**src/rtl/keypad_scanner.sv**
```systemverilog
// 4x4 active-low matrix keypad scanner with per-scan debounce and one code per press.
// Optional entered-number register (digit3..digit0) enabled by defining KEYPAD_DIGITS_EN.
module keypad_scanner #(
    parameter int SCAN_DIV       = 100000,
    parameter int DEBOUNCE_SCANS = 4
) (
    input  logic       clk,
    input  logic       rst_n,
    input  logic [3:0] row,
    output logic [3:0] col,
    output logic [3:0] key_code,
    output logic       key_valid,
    output logic       key_held
`ifdef KEYPAD_DIGITS_EN
    ,
    output logic [3:0] digit3,
    output logic [3:0] digit2,
    output logic [3:0] digit1,
    output logic [3:0] digit0
`endif
);

    localparam int PW = (SCAN_DIV > 1) ? $clog2(SCAN_DIV) : 1;
    localparam int CW = $clog2(DEBOUNCE_SCANS + 1);

    typedef enum logic [1:0] {
        S_IDLE     = 2'd0,
        S_PRESS_DB = 2'd1,
        S_HELD     = 2'd2,
        S_REL_DB   = 2'd3
    } state_t;

    state_t          state_r, state_nxt_s;
    logic [PW-1:0]   presc_r;
    logic [1:0]      col_idx_r;
    logic [1:0]      col_idx_nxt_s;
    logic [3:0]      col_r;
    logic [11:0]     map_r;
    logic [CW-1:0]   cnt_r, cnt_inc_s, cnt_nxt_s;
    logic [4:0]      cand_prev_r;
    logic [4:0]      cand_s;
    logic [15:0]     full_map_s;
    logic [3:0]      key_code_r;
    logic            key_valid_r;
    logic            key_held_r;
    logic            tick_s, scan_done_s, same_prev_s, is_key_s;
    logic            accept_s, release_s;

    // Key legend for row r / column c, packed as {r, c}
    function automatic logic [3:0] key_lut(input logic [3:0] rc);
        logic [3:0] code;
        case (rc)
            4'h0: code = 4'h1;  4'h1: code = 4'h2;  4'h2: code = 4'h3;  4'h3: code = 4'hA;
            4'h4: code = 4'h4;  4'h5: code = 4'h5;  4'h6: code = 4'h6;  4'h7: code = 4'hB;
            4'h8: code = 4'h7;  4'h9: code = 4'h8;  4'hA: code = 4'h9;  4'hB: code = 4'hC;
            4'hC: code = 4'hE;  4'hD: code = 4'h0;  4'hE: code = 4'hF;  4'hF: code = 4'hD;
            default: code = 4'h0;
        endcase
        return code;
    endfunction

    // Map bit index is col*4+row; a chord or empty map yields NONE (valid bit clear)
    function automatic logic [4:0] decode_scan(input logic [15:0] m);
        logic [4:0] ones;
        logic [3:0] idx;
        logic [4:0] res;
        ones = 5'd0;
        idx  = 4'd0;
        for (int i = 0; i < 16; i++) begin
            if (m[i]) begin
                ones = ones + 5'd1;
                idx  = 4'(i);
            end else begin
                ones = ones;
            end
        end
        if (ones == 5'd1) begin
            res = {1'b1, key_lut({idx[1:0], idx[3:2]})};
        end else begin
            res = 5'd0;
        end
        return res;
    endfunction

    assign tick_s        = (presc_r == PW'(SCAN_DIV - 1));
    assign scan_done_s   = tick_s && (col_idx_r == 2'd3);
    assign col_idx_nxt_s = col_idx_r + 2'd1;
    assign full_map_s    = {~row, map_r};
    assign cand_s        = decode_scan(full_map_s);
    assign is_key_s      = cand_s[4];
    assign same_prev_s   = (cand_s == cand_prev_r);
    assign cnt_inc_s     = (cnt_r >= CW'(DEBOUNCE_SCANS)) ? cnt_r : cnt_r + CW'(1);

    // Prescaler, column walk and per-column row capture
    always_ff @(posedge clk or negedge rst_n) begin
        if (!rst_n) begin
            presc_r   <= '0;
            col_idx_r <= 2'd0;
            col_r     <= 4'b1110;
            map_r     <= 12'd0;
        end else if (tick_s) begin
            presc_r   <= '0;
            col_idx_r <= col_idx_nxt_s;
            col_r     <= ~(4'b0001 << col_idx_nxt_s);
            case (col_idx_r)
                2'd0:    map_r[3:0]  <= ~row;
                2'd1:    map_r[7:4]  <= ~row;
                2'd2:    map_r[11:8] <= ~row;
                default: map_r       <= map_r;
            endcase
        end else begin
            presc_r   <= presc_r + PW'(1);
        end
    end

    // FSM state register
    always_ff @(posedge clk or negedge rst_n) begin
        if (!rst_n) begin
            state_r <= S_IDLE;
        end else begin
            state_r <= state_nxt_s;
        end
    end

    // FSM next-state, evaluated only on the tick that closes a full scan
    always_comb begin
        state_nxt_s = state_r;
        if (scan_done_s) begin
            case (state_r)
                S_IDLE: begin
                    if (is_key_s) begin
                        state_nxt_s = (DEBOUNCE_SCANS == 1) ? S_HELD : S_PRESS_DB;
                    end else begin
                        state_nxt_s = S_IDLE;
                    end
                end
                S_PRESS_DB: begin
                    if (!is_key_s) begin
                        state_nxt_s = S_IDLE;
                    end else if (same_prev_s && (cnt_inc_s == CW'(DEBOUNCE_SCANS))) begin
                        state_nxt_s = S_HELD;
                    end else begin
                        state_nxt_s = S_PRESS_DB;
                    end
                end
                S_HELD: begin
                    if (cand_s != {1'b1, key_code_r}) begin
                        state_nxt_s = (DEBOUNCE_SCANS == 1) ? S_IDLE : S_REL_DB;
                    end else begin
                        state_nxt_s = S_HELD;
                    end
                end
                S_REL_DB: begin
                    if (cand_s == {1'b1, key_code_r}) begin
                        state_nxt_s = S_HELD;
                    end else if (same_prev_s && (cnt_inc_s == CW'(DEBOUNCE_SCANS))) begin
                        state_nxt_s = S_IDLE;
                    end else begin
                        state_nxt_s = S_REL_DB;
                    end
                end
                default: state_nxt_s = S_IDLE;
            endcase
        end else begin
            state_nxt_s = state_r;
        end
    end

    // FSM outputs: accept/release strobes and debounce count update
    always_comb begin
        accept_s  = 1'b0;
        release_s = 1'b0;
        cnt_nxt_s = cnt_r;
        if (scan_done_s) begin
            case (state_r)
                S_IDLE: begin
                    accept_s  = is_key_s && (DEBOUNCE_SCANS == 1);
                    cnt_nxt_s = CW'(1);
                end
                S_PRESS_DB: begin
                    accept_s  = is_key_s && same_prev_s && (cnt_inc_s == CW'(DEBOUNCE_SCANS));
                    cnt_nxt_s = same_prev_s ? cnt_inc_s : CW'(1);
                end
                S_HELD: begin
                    release_s = (cand_s != {1'b1, key_code_r}) && (DEBOUNCE_SCANS == 1);
                    cnt_nxt_s = CW'(1);
                end
                S_REL_DB: begin
                    release_s = (cand_s != {1'b1, key_code_r}) && same_prev_s &&
                                (cnt_inc_s == CW'(DEBOUNCE_SCANS));
                    cnt_nxt_s = same_prev_s ? cnt_inc_s : CW'(1);
                end
                default: cnt_nxt_s = CW'(1);
            endcase
        end else begin
            cnt_nxt_s = cnt_r;
        end
    end

    // Debounce counter, previous-scan candidate and reported key registers
    always_ff @(posedge clk or negedge rst_n) begin
        if (!rst_n) begin
            cnt_r       <= '0;
            cand_prev_r <= 5'd0;
            key_code_r  <= 4'd0;
            key_valid_r <= 1'b0;
            key_held_r  <= 1'b0;
        end else begin
            cnt_r       <= cnt_nxt_s;
            cand_prev_r <= scan_done_s ? cand_s : cand_prev_r;
            key_code_r  <= accept_s ? cand_s[3:0] : key_code_r;
            key_valid_r <= accept_s;
            if (accept_s) begin
                key_held_r <= 1'b1;
            end else if (release_s) begin
                key_held_r <= 1'b0;
            end else begin
                key_held_r <= key_held_r;
            end
        end
    end

    assign col       = col_r;
    assign key_code  = key_code_r;
    assign key_valid = key_valid_r;
    assign key_held  = key_held_r;

`ifdef KEYPAD_DIGITS_EN
    logic [3:0] digit3_r, digit2_r, digit1_r, digit0_r;

    // Entered-number register: decimal keys shift in, E clears, letters are ignored
    always_ff @(posedge clk or negedge rst_n) begin
        if (!rst_n) begin
            digit3_r <= 4'd0;
            digit2_r <= 4'd0;
            digit1_r <= 4'd0;
            digit0_r <= 4'd0;
        end else if (accept_s && (cand_s[3:0] <= 4'd9)) begin
            digit3_r <= digit2_r;
            digit2_r <= digit1_r;
            digit1_r <= digit0_r;
            digit0_r <= cand_s[3:0];
        end else if (accept_s && (cand_s[3:0] == 4'hE)) begin
            digit3_r <= 4'd0;
            digit2_r <= 4'd0;
            digit1_r <= 4'd0;
            digit0_r <= 4'd0;
        end else begin
            digit3_r <= digit3_r;
            digit2_r <= digit2_r;
            digit1_r <= digit1_r;
            digit0_r <= digit0_r;
        end
    end

    assign digit3 = digit3_r;
    assign digit2 = digit2_r;
    assign digit1 = digit1_r;
    assign digit0 = digit0_r;
`endif

endmodule

```
**config.mk**
```make
export PLATFORM = ihp-sg13g2
export DESIGN_NAME = keypad_scanner
export DESIGN_NICKNAME = d
export VERILOG_FILES = /design/src/rtl/keypad_scanner.sv
export SDC_FILE = /design/constraint.sdc
export NUM_CORES = 1
export LEC_CHECK = 0
export ABC_CLOCK_PERIOD_IN_PS = 2700
export BUFFER_PORTS_ARGS = -buffer_cell sg13g2_buf_2
export CAP_MARGIN = 20
export CORE_MARGIN = 20
export CORE_UTILIZATION = 34
export DETAILED_ROUTE_END_ITERATION = 6
export SKIP_LAST_GASP = 1
export SLEW_MARGIN = 20
export SYNTH_ARGS = -nofsm -noshare
export SYNTH_HDL_FRONTEND = slang
export SYNTH_SLANG_ARGS = --single-unit
export TNS_END_PERCENT = 20
```
**constraint.sdc**
```tcl
create_clock -name clk -period 2.7 [get_ports clk]
set_input_delay 0.405 -clock clk [delete_from_list [all_inputs] [get_ports clk]]
set_output_delay 0.405 -clock clk [all_outputs]
set_load 0.005 [all_outputs]
```
# Yosys cells after proc, flatten, opt, wreduce, memory -nomap -nowiden
# Memories as Yosys holds them, arrays and structs flattened.
# Index checks and enable logic that the tools add are counted.
# totals
reg_bits,51
rom_bits,64
input_bits,6
out_inout_bits,10
memories,1
# mem_list
name,words,width,read_ports,rd_clocked_by_memory_dff,write_ports,line,rtl
(no name shown),16,4,1,0,0,52,case (rc)
# op_classes
n_addsub,18
order_cmp,1
n_eq_ne,12
shift,1
muxes,49
bitwise_logic,2
n_reduce_logical,14
# ops
op,n
5-bit two-way mux,16
"5-bit by 1-bit adder with 5-bit output, second input constant",15
4-bit two-way mux,13
"17-bit by 1-bit adder with 17-bit output, second input constant",1
"17-bit equality test, second input constant",1
17-bit two-way mux,1
5-bit equality test,2
1-bit two-way mux,10
2-bit two-way mux,5
"2-bit equality test, second input constant",4
4-bit NOT,2
2-bit one-hot mux with 4 select lines,1
1-bit logical AND,6
3-bit two-way mux,2
3-bit one-hot mux with 2 select lines,1
2-bit AND reduction,3
"5-bit by 1-bit equality test with 1-bit output, second input constant",1
5-bit != test,1
"2-bit by 1-bit equality test with 1-bit output, second input constant",2
2-bit zero test,2
2-bit OR reduction,2
"1-bit by 2-bit left shift with 4-bit output, first input constant",1
"3-bit by 1-bit adder with 3-bit output, second input constant",1
"3-bit equality test, second input constant",1
3 further kinds,3

# Logic depth before layout (Yosys ltp)
# Gate-level depths: netlist of the first run.
# depth
word_depth,40
depth_mapped,12
mapped_depth_nobuf,10

# Worst setup path after synthesis of the first run
# Ideal clock, no wire load.
# synth_path
path_type,reg2reg
startpoint,register map_r[9]
endpoint,register key_code_r[3] (netlist: key_code[3])
arrival_ps,1807
t_required_ps,2577
setup_slack_ps,769
path_stages_with_launch,12
n_path_buf,2
synth_period_minus_slack_ps,1931
path_cell_list,dfrbpq_1 -> buf_16 -> nor4_2 -> a221oi_1 -> or2_1 -> a221oi_1 -> or2_1 -> nand4_1 -> nor4_2 -> and3_1 -> buf_4 -> mux2_1
# synth_between
elab_chain_cells,20
elab_cells_between_ends,28
# synth_rtl
element,line,rtl
start: declaration,38,logic [11:0] map_r;
start signal: assignment,108,2'd2: map_r[11:8] <= ~row;
start signal: assignment,109,default: map_r <= map_r;
5-bit two-way mux,70,if (m[i]) begin
5-bit by 1-bit adder with 5-bit output,71,ones = ones + 5'd1;
5-bit two-way mux,70,
5-bit by 1-bit adder with 5-bit output,71,
5-bit two-way mux,70,
5-bit by 1-bit adder with 5-bit output,71,
5-bit two-way mux,70,
5-bit by 1-bit adder with 5-bit output,71,
[... 3 more ...],-,
5-bit by 1-bit adder with 5-bit output,71,
5-bit two-way mux,70,
5-bit by 1-bit equality test with 1-bit output,77,if (ones == 5'd1) begin
5-bit two-way mux (*),77,
5-bit equality test,91,assign same_prev_s = (cand_s == cand_prev_r);
1-bit logical AND (2 in a row),181,accept_s = is_key_s && same_prev_s && (cnt_inc_s == CW'(DEBOUNCE_SCANS));
1-bit two-way mux,175,case (state_r)
1-bit two-way mux,174,if (scan_done_s) begin
end signal: assignment,211,key_code_r <= accept_s ? cand_s[3:0] : key_code_r;
end: declaration,43,logic [3:0] key_code_r;
# Every way passes the cells marked *; elsewhere a longest branch is shown, timed or not.
# A chain may end at the register's enable or synchronous reset.

# Worst setup path in the final report of the first run
# layout_path
startpoint,register map_r[1]
endpoint,register key_held_r (netlist: key_held)
# layout_between
elab_chain_cells,37
elab_cells_between_ends,59
# layout_rtl
element,line,rtl
start signal: assignment,106,2'd0: map_r[3:0] <= ~row;
start signal: assignment,109,
5-bit two-way mux,70,
5-bit by 1-bit adder with 5-bit output,71,
5-bit two-way mux,70,
5-bit by 1-bit adder with 5-bit output,71,
5-bit two-way mux,70,
5-bit by 1-bit adder with 5-bit output,71,
5-bit two-way mux,70,
5-bit by 1-bit adder with 5-bit output,71,
[... 20 more ...],-,
5-bit two-way mux,70,
5-bit by 1-bit equality test with 1-bit output,77,
5-bit two-way mux (*),77,
5-bit equality test or 5-bit != test (tied branches),"91, 189",
"1-bit logical AND, on equally long branches (2 in a row)","181, 189",
1-bit two-way mux,175,
1-bit two-way mux,174,
1-bit two-way mux or 2-bit nonzero test (tied branches),-,
end signal: assignment,218,key_held_r <= key_held_r;
end: declaration,45,logic key_held_r;
# Marks and branches as above.

==> reports/qor.yml, run 1 <==
floorplanning:
  die-area_um2: 26690
  die_width_um: 163.4
  fp.coreArea_um2: 14400
  rows: 31
  io_pins: 16
  start_util_pct: 35.94
  die_h_um: 163.4
  tap-cell-count: 0
synthesis:
  synth.distinct_cells: 30
  synth_flop_cell: "dfrbpq_1"
  synth_area_um2: 5175
  synth-seq-cells: 51
  syn_nets: 324
  syn_inst: 318
  yosysMostFrequentCell: "dfrbpq_1"
  avgSynthCellArea_um2: 16.27
  synth.area.top_cells: "dfrbpq_1 (48%), o21ai_1 (5.6%), xnor2_1 (5.6%)"
  ys_seq_area_share_pct: 48.28
  yosys_warnings: 1
  synth_area_leader_cell: "dfrbpq_1"
  netlist_top_cells_count: "dfrbpq_1 (51), nand2_1 (34), o21ai_1 (32)"
  synth_top_area_share_pct: 48.28
hold_path:
  hp-class: "reg -> reg"
sta:
  slew_violations: 0
  finalClockSkew_ns: 0.004491
  hold_viol_final: 0
  fmax_mhz: 443.6
  rsz0062_at_grt: "false"
  worst_pin_slew_ns: 0.4517
  setup_viol: 0
  whs_ns: 0.2791
  period_share_pct: 83.49
  period_minus_slack_ns: 2.254
  tns_ns: 0
  drv_fanout: 0
  worst_slew_margin_rel_pct: 81.98
clock_tree:
  clock_sinks: 51
  cts_resized: 0
  htree_levels: 3
  cts_hold_buf: 0
  post-cts-setup-buffer-count: 0
  clockBufferDepth: 2
  clock-root-buffer: "buf_4"
  tritoncts: "done"
  numCtsBuffers: 9
  clk_latency_ns: 0.24
  path_clk_slew_ns: 0.05
pwr:
  leakagePower_nw: 574.0
  irDropWorstVdd_uv: 1415
  power_density_nw_per_um2: 237.3
setup_path:
  crit_fanout: 6
  endpoint_kind: "flop"
  timing.critical_path.arrival_ns: 2.36
  startpoint_type: "flop"
  cp_data_required_time_ns: 2.81
  path_class: "reg -> reg"
placement:
  port_buffers: 15
  gp_congestion: 0.4684
  place_hpwl_um: 6087
  dp.cells: 340
detailed_routing:
  vias: 2270
  drc: 0
  wire_per_inst_um: 22.68
  drtIter0Drc: 107
  first_pass_iters: 4
  antenna_left: 0
  totalWireLength_um: 8027
  vias_per_cell: 6.412
grt:
  grtUsageTotal_pct: 4.316
  grt_pass1_wl_um: 13260
  antenna_found_initial: 0
  grt_overflow: 0
  grt_pass1_vias: 2250
  grt_max_degree: 9
final_layout:
  area_growth_pct: 5.645
  drive_above_1_share_pct: 8.192
  final_cells: 354
  fin_nets: 357
  n_fill_cell: 933
  insertedDiodeCount: 0
  fin_util_pct: 37.97
status:
  status: "completed"
job:
  drv_cap: 0
-- through the flow --
| step | power (W) | cell area [um^2] | setup WS, ns |
|---|---|---|---|
| 3_5_place_dp | 0.001017 | 5309 | 0.4358 |
| 4_1_cts | 0.001309 | 5467 | 0.4452 |
| 6_report | 0.001297 | 5467 | 0.4456 |
| 3_3_place_gp | 0.001017 | 5309 | 0.4182 |
| 2_1_floorplan | 0.0009965 | 5175 | 0.7694 |
| 5_1_grt | 0.001340 | 5467 | 0.2404 |
-- worst max-delay path: stages, from the launching register on --
cell and delay [ns]:
dfrbpq_1 0.22, nor2b_1 0.10, o21ai_1 0.14, a221oi_1 0.14, or2_1 0.16, a221oi_1 0.39
nand4_1 0.25, a221oi_1 0.21, a221oi_1 0.19, nor4_1 0.23, a22oi_1 0.10
-- cells in the final DEF (no fill, tap or decap), types with 12 or more instances in the layout --
master / netlist / layout
dfrbpq_1: 51 / 51
nand2_1: 34 / 34
o21ai_1: 32 / 32
nor2_1: 30 / 30
inv_1: 22 / 27
xnor2_1: 20 / 20
buf_1: 6 / 16
buf_2: 0 / 15
xor2_1: 14 / 14
nand3_1: 12 / 12
-- flip-flops by register name (all words and copies together), names as in the netlist --
| signal | flops |
|---|---|
| col_idx_r | 2 |
| map_r | 12 |
| state_r | 2 |
| key_valid | 1 |
| cand_prev_r | 5 |
| key_held | 1 |
| cnt_r | 3 |
| presc_r | 17 |
| col | 4 |
| key_code | 4 |
-- power by group --
| part | total, W | switching [W] | internal, W |
|---|---|---|---|
| logic | 0.0000363 | 0.0000249 | 0.0000114 |
| registers | 0.000968 | 0.00000104 | 0.000967 |
| clock network | 0.000293 | 0.000164 | 0.000128 |
| total | 0.00130 | 0.000190 | 0.00111 |
-- path summary, 6_finish.rpt --
| kind | from | end | slack (ns) | cells after the start |
|---|---|---|---|---|
| max | map_r[1] | key_held | 0.45 | 10 |
| max in group asynchronous | rst_n | key_code[2] | 1.64 | 4 |
| min reg2reg | presc_r[4] | presc_r[4] | 0.28 | 1 |
| min in group asynchronous | rst_n | col[0] | 0.37 | 1 |
| max reg2reg | map_r[1] | key_held | 0.45 | 10 |
| min | presc_r[4] | presc_r[4] | 0.28 | 1 |
-- per-layer routing --
| layer | routed length, um | global-route usage [%] |
|---|---|---|
| Metal2 | 4512 | 11.59 |
| Metal3 | 3325 | 6.302 |
| Metal4 | 189 | 0 |
| Metal5 | 0 | 0 |
-- area by class of cell --
| cell class | count | area, um^2 | area share (%) |
|---|---|---|---|
| inverter | 22 | 119.8 | 2.190 |
| clock inverter | 5 | 27.22 | 0.4978 |
| sequential | 51 | 2498 | 45.70 |
| multi-input combinational | 236 | 2439 | 44.61 |
| clock buffer | 9 | 130.6 | 2.390 |
| timing repair buffer | 31 | 252.2 | 4.613 |
-- cells by family (layout without fill, tap and decap cells) --
family                 Yosys count  after routing  synth area share [%]
AND/OR/NAND/NOR                137            137                 23.67
XOR/XNOR                        34             34                 9.538
multiplexers                     6              6                 2.139
AO/OA/AOI/OAI                   59             59                 11.78
buffers and inverters           31             67                 4.593
flip-flops                      51             51                 48.28
No activity file was read; power rests on OpenSTA's default activity.
==> run 2, diff against run 1 <==
--- a/config.mk
+++ b/config.mk
@@ -5,7 +5,7 @@
 export SDC_FILE = /design/constraint.sdc
 export NUM_CORES = 1
 export LEC_CHECK = 0
-export ABC_CLOCK_PERIOD_IN_PS = 2700
+export ABC_CLOCK_PERIOD_IN_PS = 2100
 export BUFFER_PORTS_ARGS = -buffer_cell sg13g2_buf_2
 export CAP_MARGIN = 20
 export CORE_MARGIN = 20
==> constraint.sdc (replaced) <==
create_clock -name clk -period 2.1 [get_ports clk]
set_input_delay 0.315 -clock clk [delete_from_list [all_inputs] [get_ports clk]]
set_output_delay 0.315 -clock clk [all_outputs]
set_load 0.005 [all_outputs]
==> run 2 against run 1 <==
Compared with the run above: critical path depth up 3; sequential cell count unchanged; via count up 2.9%; routed wire length grew 3.9%; clock skew increased by 0.0018 ns; first-iteration DRC count down 6.5%; global-route usage fell by 0.10 points; non-clock buffer count up 28; hold slack got worse by 0.0045 ns; worst setup slack worse by 0.37 ns; sequential power rose by 29%; largest power group unchanged.
==> reports/qor.yml, run 2 (synthesis gave the netlist of run 1 again) <==
status:
  status: "completed"
grt:
  grtUsageTotal_pct: 4.211  # -0.10 points
  grt_pass1_wl_um: 13080  # -1.4%
  grt_max_degree: 9  # unchanged
  grt_overflow: 0  # unchanged
  grt_pass1_vias: 2294  # +2.0%
  antenna_found_initial: 0  # unchanged
setup_path:
  cp_num_cells: 13  # +3
  r2r_start: "map_r[7]"
  path_class: "reg -> reg"
  critPathTopFamily: "XOR/XNOR gates"
  crit_buf_inv: 3  # +3
  reg2reg_depth: 13  # +3
  cp_cell_sequence: "xnor2_1 -> xnor2_1 -> buf_2 -> xnor2_1 -> xnor2_1 -> a22oi_1 -> a21o_1 -> or2_2 -> buf_1 -> buf_1 -> nor3_1 -> mux2_1 -> a221oi_1"
  cpMostUsedCell: "xnor2_1"
  timing.critical_path.arrival_ns: 2.12  # -0.24 ns
  r2r_end: "state_r[0]"
  cp_slowest_stage_delay_ns: 0.28  # -0.11 ns
  endpoint_kind: "flop"
  crit_fanout: 7  # +1
  cp_data_required_time_ns: 2.20  # -0.61 ns
  reg2reg_setup_slack_ns: 0.08  # -0.37 ns
  slowest_stage: "dfrbpq_1"
  startpoint_type: "flop"
detailed_routing:
  first_pass_iters: 4  # unchanged
  wire_per_inst_um: 21.84  # -3.7%
  vias_per_cell: 6.115  # -4.6%
  drc: 0  # unchanged
  drtIter0Drc: 100  # -6.5%
  antenna_left: 0  # unchanged
  totalWireLength_um: 8344  # +3.9%
  vias: 2336  # +2.9%
final_layout:
  largest_register_ffs: 17  # unchanged
  fin_nets: 385  # +7.8%
  final_cell_mix: "dfrbpq_1 (46), buf_1 (41), nand2_1 (34)"
  drive_above_1_share_pct: 10.21  # +2.0 points
  largest-register: "presc_r"
  insertedDiodeCount: 0  # unchanged
  reg_top3: "presc_r x17, map_r x12, cand_prev_r x5"
  final_common_cell: "dfrbpq_1"
  fin_util_pct: 39.68  # +1.7 points
  area_growth_pct: 10.41
  n_fill_cell: 909  # -2.6%
  final_cells: 382  # +7.9%
sta:
  setup_viol: 0  # unchanged
  period_share_pct: 96.36  # +13 points
  worst_pin_slew_ns: 0.2826  # -0.1692 ns
  finalClockSkew_ns: 0.006300  # +0.001809 ns
  drv_fanout: 0  # unchanged
  hold_viol_final: 0  # unchanged
  rsz0062_at_grt: "true"
  tns_ns: 0  # unchanged
  slew_violations: 0  # unchanged
  period_minus_slack_ns: 2.024  # -0.2308 ns
  worst_slew_margin_rel_pct: 88.73  # +6.7 points
  fmax_mhz: 494.2  # +11%
clock_tree:
  numCtsBuffers: 9  # unchanged
  htree_levels: 3  # unchanged
  path_clk_slew_ns: 0.05  # about the same
  clockBufferDepth: 2  # unchanged
  clock-root-buffer: "buf_4"
  tritoncts: "done"
  cts_hold_buf: 0  # unchanged
  clock_sinks: 51  # unchanged
  clk_latency_ns: 0.24  # about the same
floorplanning:
  io_pins: 16  # unchanged
  die_width_um: 163.4  # unchanged
  start_util_pct: 35.94  # unchanged
  tap-cell-count: 0  # unchanged
  fp.coreArea_um2: 14400  # unchanged
  die-area_um2: 26690  # unchanged
  rows: 31  # unchanged
  die_h_um: 163.4  # unchanged
placement:
  dp.cells: 351  # +3.2%
  place_hpwl_um: 6164  # +1.3%
  port_buffers: 15  # unchanged
  gp_congestion: 0.4679  # -0.11%
pwr:
  irDropWorstVdd_uv: 2682  # +90%
  leakagePower_nw: 565.1  # -1.6%
  power_density_nw_per_um2: 292.9  # +23%
  p_total_w: 0.001674  # +29%
hold_path:
  hold_path_depth: 2  # +1
  min-delay-start: "row[2]"
  min_to: "map_r[2]"
  hp-class: "in -> reg"
job:
  drv_cap: 0  # unchanged
## run 2: cell count changes in the layout (fill, tap and decap cells not counted), sizes merged
cell,previous run,this run
buf,40,68
## run 2: layout make-up
type / count / area (um^2) / share of cell area, %
Clock inverter: 5 / 27.22 / 0.4763
Sequential cell: 51 / 2508 / 43.89
Multi-Input combinational cell: 236 / 2453 / 42.93
Timing Repair Buffer: 59 / 475.4 / 8.320
Clock buffer: 9 / 130.6 / 2.286
Inverter: 22 / 119.8 / 2.096
## run 2: routing by layer
layer | routed length (um) | GRT usage (%)
Metal2 | 4837 | 10.63
Metal3 | 3403 | 6.672
Metal4 | 102 | 0
Metal5 | 0 | 0
## run 2: per-stage QoR
step	instance area [um^2]	worst slack, ns	hold slack, ns
2_1_floorplan	5175	0.1694	0.2549
3_3_place_gp	5389	0.1232	0.2659
3_5_place_dp	5389	0.04386	0.2669
4_1_cts	5547	0.02144	0.2616
5_1_grt	5714	-0.07287	0.2592
6_report	5714	0.07640	0.2747
## run 2: worst max-delay path by stage
stage                         from           to  slack (ns)
after global routing      map_r[4]   state_r[0]       -0.07
after detailed placement  map_r[3]     cnt_r[2]        0.04
after global placement      row[0]  key_code[3]        0.12
after floorplan           map_r[9]  key_code[3]        0.17
final                     map_r[7]   state_r[0]        0.08
after CTS                 map_r[3]     cnt_r[0]        0.02
## run 2: where the power goes
| part | internal, W | total, W | switching [W] |
|---|---|---|---|
| Clock | 0.000165 | 0.000378 | 0.000212 |
| Combinational | 0.0000169 | 0.0000509 | 0.0000339 |
| Sequential | 0.00124 | 0.00125 | 0.00000142 |
## run 2: worst reg2reg max path, stage by stage, from the launching register on
cell,delay (ns)
dfrbpq_1,0.28
xnor2_1,0.14
xnor2_1,0.15
buf_2,0.12
xnor2_1,0.09
xnor2_1,0.11
a22oi_1,0.08
a21o_1,0.14
or2_2,0.19
buf_1,0.09
buf_1,0.07
nor3_1,0.19
mux2_1,0.15
a221oi_1,0.09
## run 2: repair_timing
| item | 4_1_cts | 5_1_grt |
|---|---|---|
| hold endpoints to repair | 0 | 0 |
| setup buffers | 0 | 17 |
| endpoints found under the setup margin | 0 | 11 |
| gates resized for setup | 0 | 8 |
==> run 3, diff against run 2 <==
--- a/config.mk
+++ b/config.mk
@@ -8,6 +8,7 @@
 export ABC_CLOCK_PERIOD_IN_PS = 2100
 export BUFFER_PORTS_ARGS = -buffer_cell sg13g2_buf_2
 export CAP_MARGIN = 20
+export CORE_ASPECT_RATIO = 1.25
 export CORE_MARGIN = 20
 export CORE_UTILIZATION = 34
 export DETAILED_ROUTE_END_ITERATION = 6
==> run 3 against run 2 <==
Compared with the run above: sequential cell count stayed put; non-clock buffer count is 10 lower; design area is 1.5% lower; sequential power hardly changed; global-route usage is 0.33 points higher; largest power group unchanged.
==> reports/qor.yml, run 3 (synthesis gave the netlist of run 1 again) <==
pwr:
  leakagePower_nw: 576.6  # +2.1%
  irDropWorstVdd_uv: 2982  # +11%
  power_density_nw_per_um2: 296.2  # +1.1%
final_layout:
  fin_nets: 375  # -2.6%
  n_fill_cell: 933  # +2.6%
  reg_top3: "presc_r x17, map_r x12, cand_prev_r x5"
  seq_area_um2: 2502  # -0.22%
  area_growth_pct: 8.801
  drive_above_1_share_pct: 10.22  # about the same
  insertedDiodeCount: 0  # unchanged
  largest-register: "presc_r"
  multiInputGateArea_um2: 2460  # +0.30%
  largest_register_ffs: 17  # unchanged
  fin_area_um2: 5630  # -1.5%
  final_common_cell: "dfrbpq_1"
  final_cell_mix: "dfrbpq_1 (49), nand2_1 (34), o21ai_1 (32)"
detailed_routing:
  vias_per_cell: 6.231  # +1.9%
  vias: 2318  # -0.77%
  totalWireLength_um: 8465  # +1.5%
  metal2_length_um: 4940  # +2.1%
  drc: 0  # unchanged
  wire_per_inst_um: 22.76  # +4.2%
  wl_metal3_um: 3159  # -7.2%
  antenna_left: 0  # unchanged
  first_pass_iters: 4  # unchanged
  wl_metal4_um: 365  # +260%
  drtIter0Drc: 91  # -9.0%
status:
  status: "completed"
grt:
  antenna_found_initial: 0  # unchanged
  grtUsageTotal_pct: 4.539  # +0.33 points
  grt_pass1_wl_um: 13820  # +5.6%
  grt_overflow: 0  # unchanged
  grt_max_degree: 9  # unchanged
  grt_pass1_vias: 2307  # +0.57%
sta:
  rsz0062_at_grt: "true"
  hold_viol_final: 0  # unchanged
  slew_violations: 0  # unchanged
  drv_fanout: 0  # unchanged
  layout_setup_ws_ns: 0.1250  # +0.04862 ns
  worst_pin_slew_ns: 0.3064  # +0.02384 ns
  worst_slew_margin_rel_pct: 87.78  # -0.95 points
  finalClockSkew_ns: 0.006424  # +0.0001235 ns
  period_share_pct: 94.05  # -2.3 points
  fmax_mhz: 506.3  # +2.5%
  period_minus_slack_ns: 1.975  # -0.04862 ns
  setup_viol: 0  # unchanged
setup_path:
  timing.critical_path.arrival_ns: 2.09  # -0.03 ns
  endpoint_kind: "flop"
  startpoint_type: "flop"
  path_class: "reg -> reg"
  cp_data_required_time_ns: 2.21  # about the same
  crit_fanout: 6  # -1
floorplanning:
  io_pins: 16  # unchanged
  rows: 35  # +13%
  die-area_um2: 26750  # +0.24%
  die_h_um: 177.9  # +8.9%
  die_width_um: 150.3  # -8.0%
  tap-cell-count: 0  # unchanged
  start_util_pct: 35.58  # -0.35 points
  fp.coreArea_um2: 14540  # +1.0%
placement:
  pre_cts_slack_ns: 0.06143  # +0.01757 ns
  port_buffers: 15  # unchanged
  dpl_cell_area_um2: 5374  # -0.27%
  place_hpwl_um: 6494  # +5.4%
  gp_congestion: 0.4592  # -1.9%
clock_tree:
  clk_latency_ns: 0.23  # about the same
  htree_levels: 3  # unchanged
  tritoncts: "done"
  clock_sinks: 51  # unchanged
  clock-root-buffer: "buf_4"
  path_clk_slew_ns: 0.05  # about the same
  numCtsBuffers: 9  # unchanged
  cts_hold_buf: 0  # unchanged
  clockBufferDepth: 2  # unchanged
hold_path:
  hp-class: "reg -> reg"
job:
  drv_cap: 0  # unchanged
-- run 3: power by group --
group / total (W) / internal [W] / switching [W]
Combinational: 0.0000490 / 0.0000159 / 0.0000330
Sequential: 0.00124 / 0.00124 / 0.00000134
Clock: 0.000374 / 0.000165 / 0.000208
Total: 0.00167 / 0.00142 / 0.000242
-- run 3: timing repair --
action,in CTS,in global routing
endpoints found under the setup margin,0,11
setup buffers,0,9
resized for setup,0,8
-- run 3: routing by layer --
metal | global-route usage, % | share of wire [%]
Metal2 | 12.79 | 58
Metal4 | 0 | 4.3
Metal5 | 0 | 0
Metal3 | 6.107 | 37
-- run 3: metrics by stage --
step | hold slack, ns | power [W] | TNS (ns) | cells | utilization (%)
final | 0.2806 | 0.001667 | 0 | 372 | 38.71
after global routing | 0.2659 | 0.001727 | -0.1207 | 372 | 38.71
after CTS | 0.2724 | 0.001682 | 0 | 363 | 38.04
after detailed placement | 0.2705 | 0.001310 | 0 | 349 | 36.96
after global placement | 0.2668 | 0.001310 | 0 | 349 | 36.96
after floorplan | 0.2549 | 0.001281 | 0 | 318 | -
-- run 3: final timing paths --
kind | startpoint | to | slack (ns) | depth (start not counted)
worst min-delay path | presc_r[4] | presc_r[4] | 0.28 | 1
worst min register to register | presc_r[4] | presc_r[4] | 0.28 | 1
min in group asynchronous | rst_n | cand_prev_r[0] | 0.31 | 1
worst max register to register | map_r[0] | key_code[3] | 0.13 | 10
max in group asynchronous | rst_n | presc_r[12] | 1.26 | 3
worst max-delay path | map_r[0] | key_code[3] | 0.13 | 10
-- run 3: layout make-up --
cell class / instances / share of cell area [%]
Timing Repair Buffer: 49 / 6.929
Sequential cell: 51 / 44.44
Multi-Input combinational cell: 236 / 43.70
Clock buffer: 9 / 2.320
Inverter: 22 / 2.127
Clock inverter: 5 / 0.4834
-- run 3: worst max-delay path: stages (launching register included) --
cell	delay, ns
dfrbpq_2	0.21
xnor2_1	0.10
xnor2_1	0.12
xnor2_1	0.26
xnor2_1	0.18
nand3b_1	0.12
a21o_1	0.16
or2_2	0.18
o21ai_1	0.14
and3_2	0.21
mux2_1	0.18
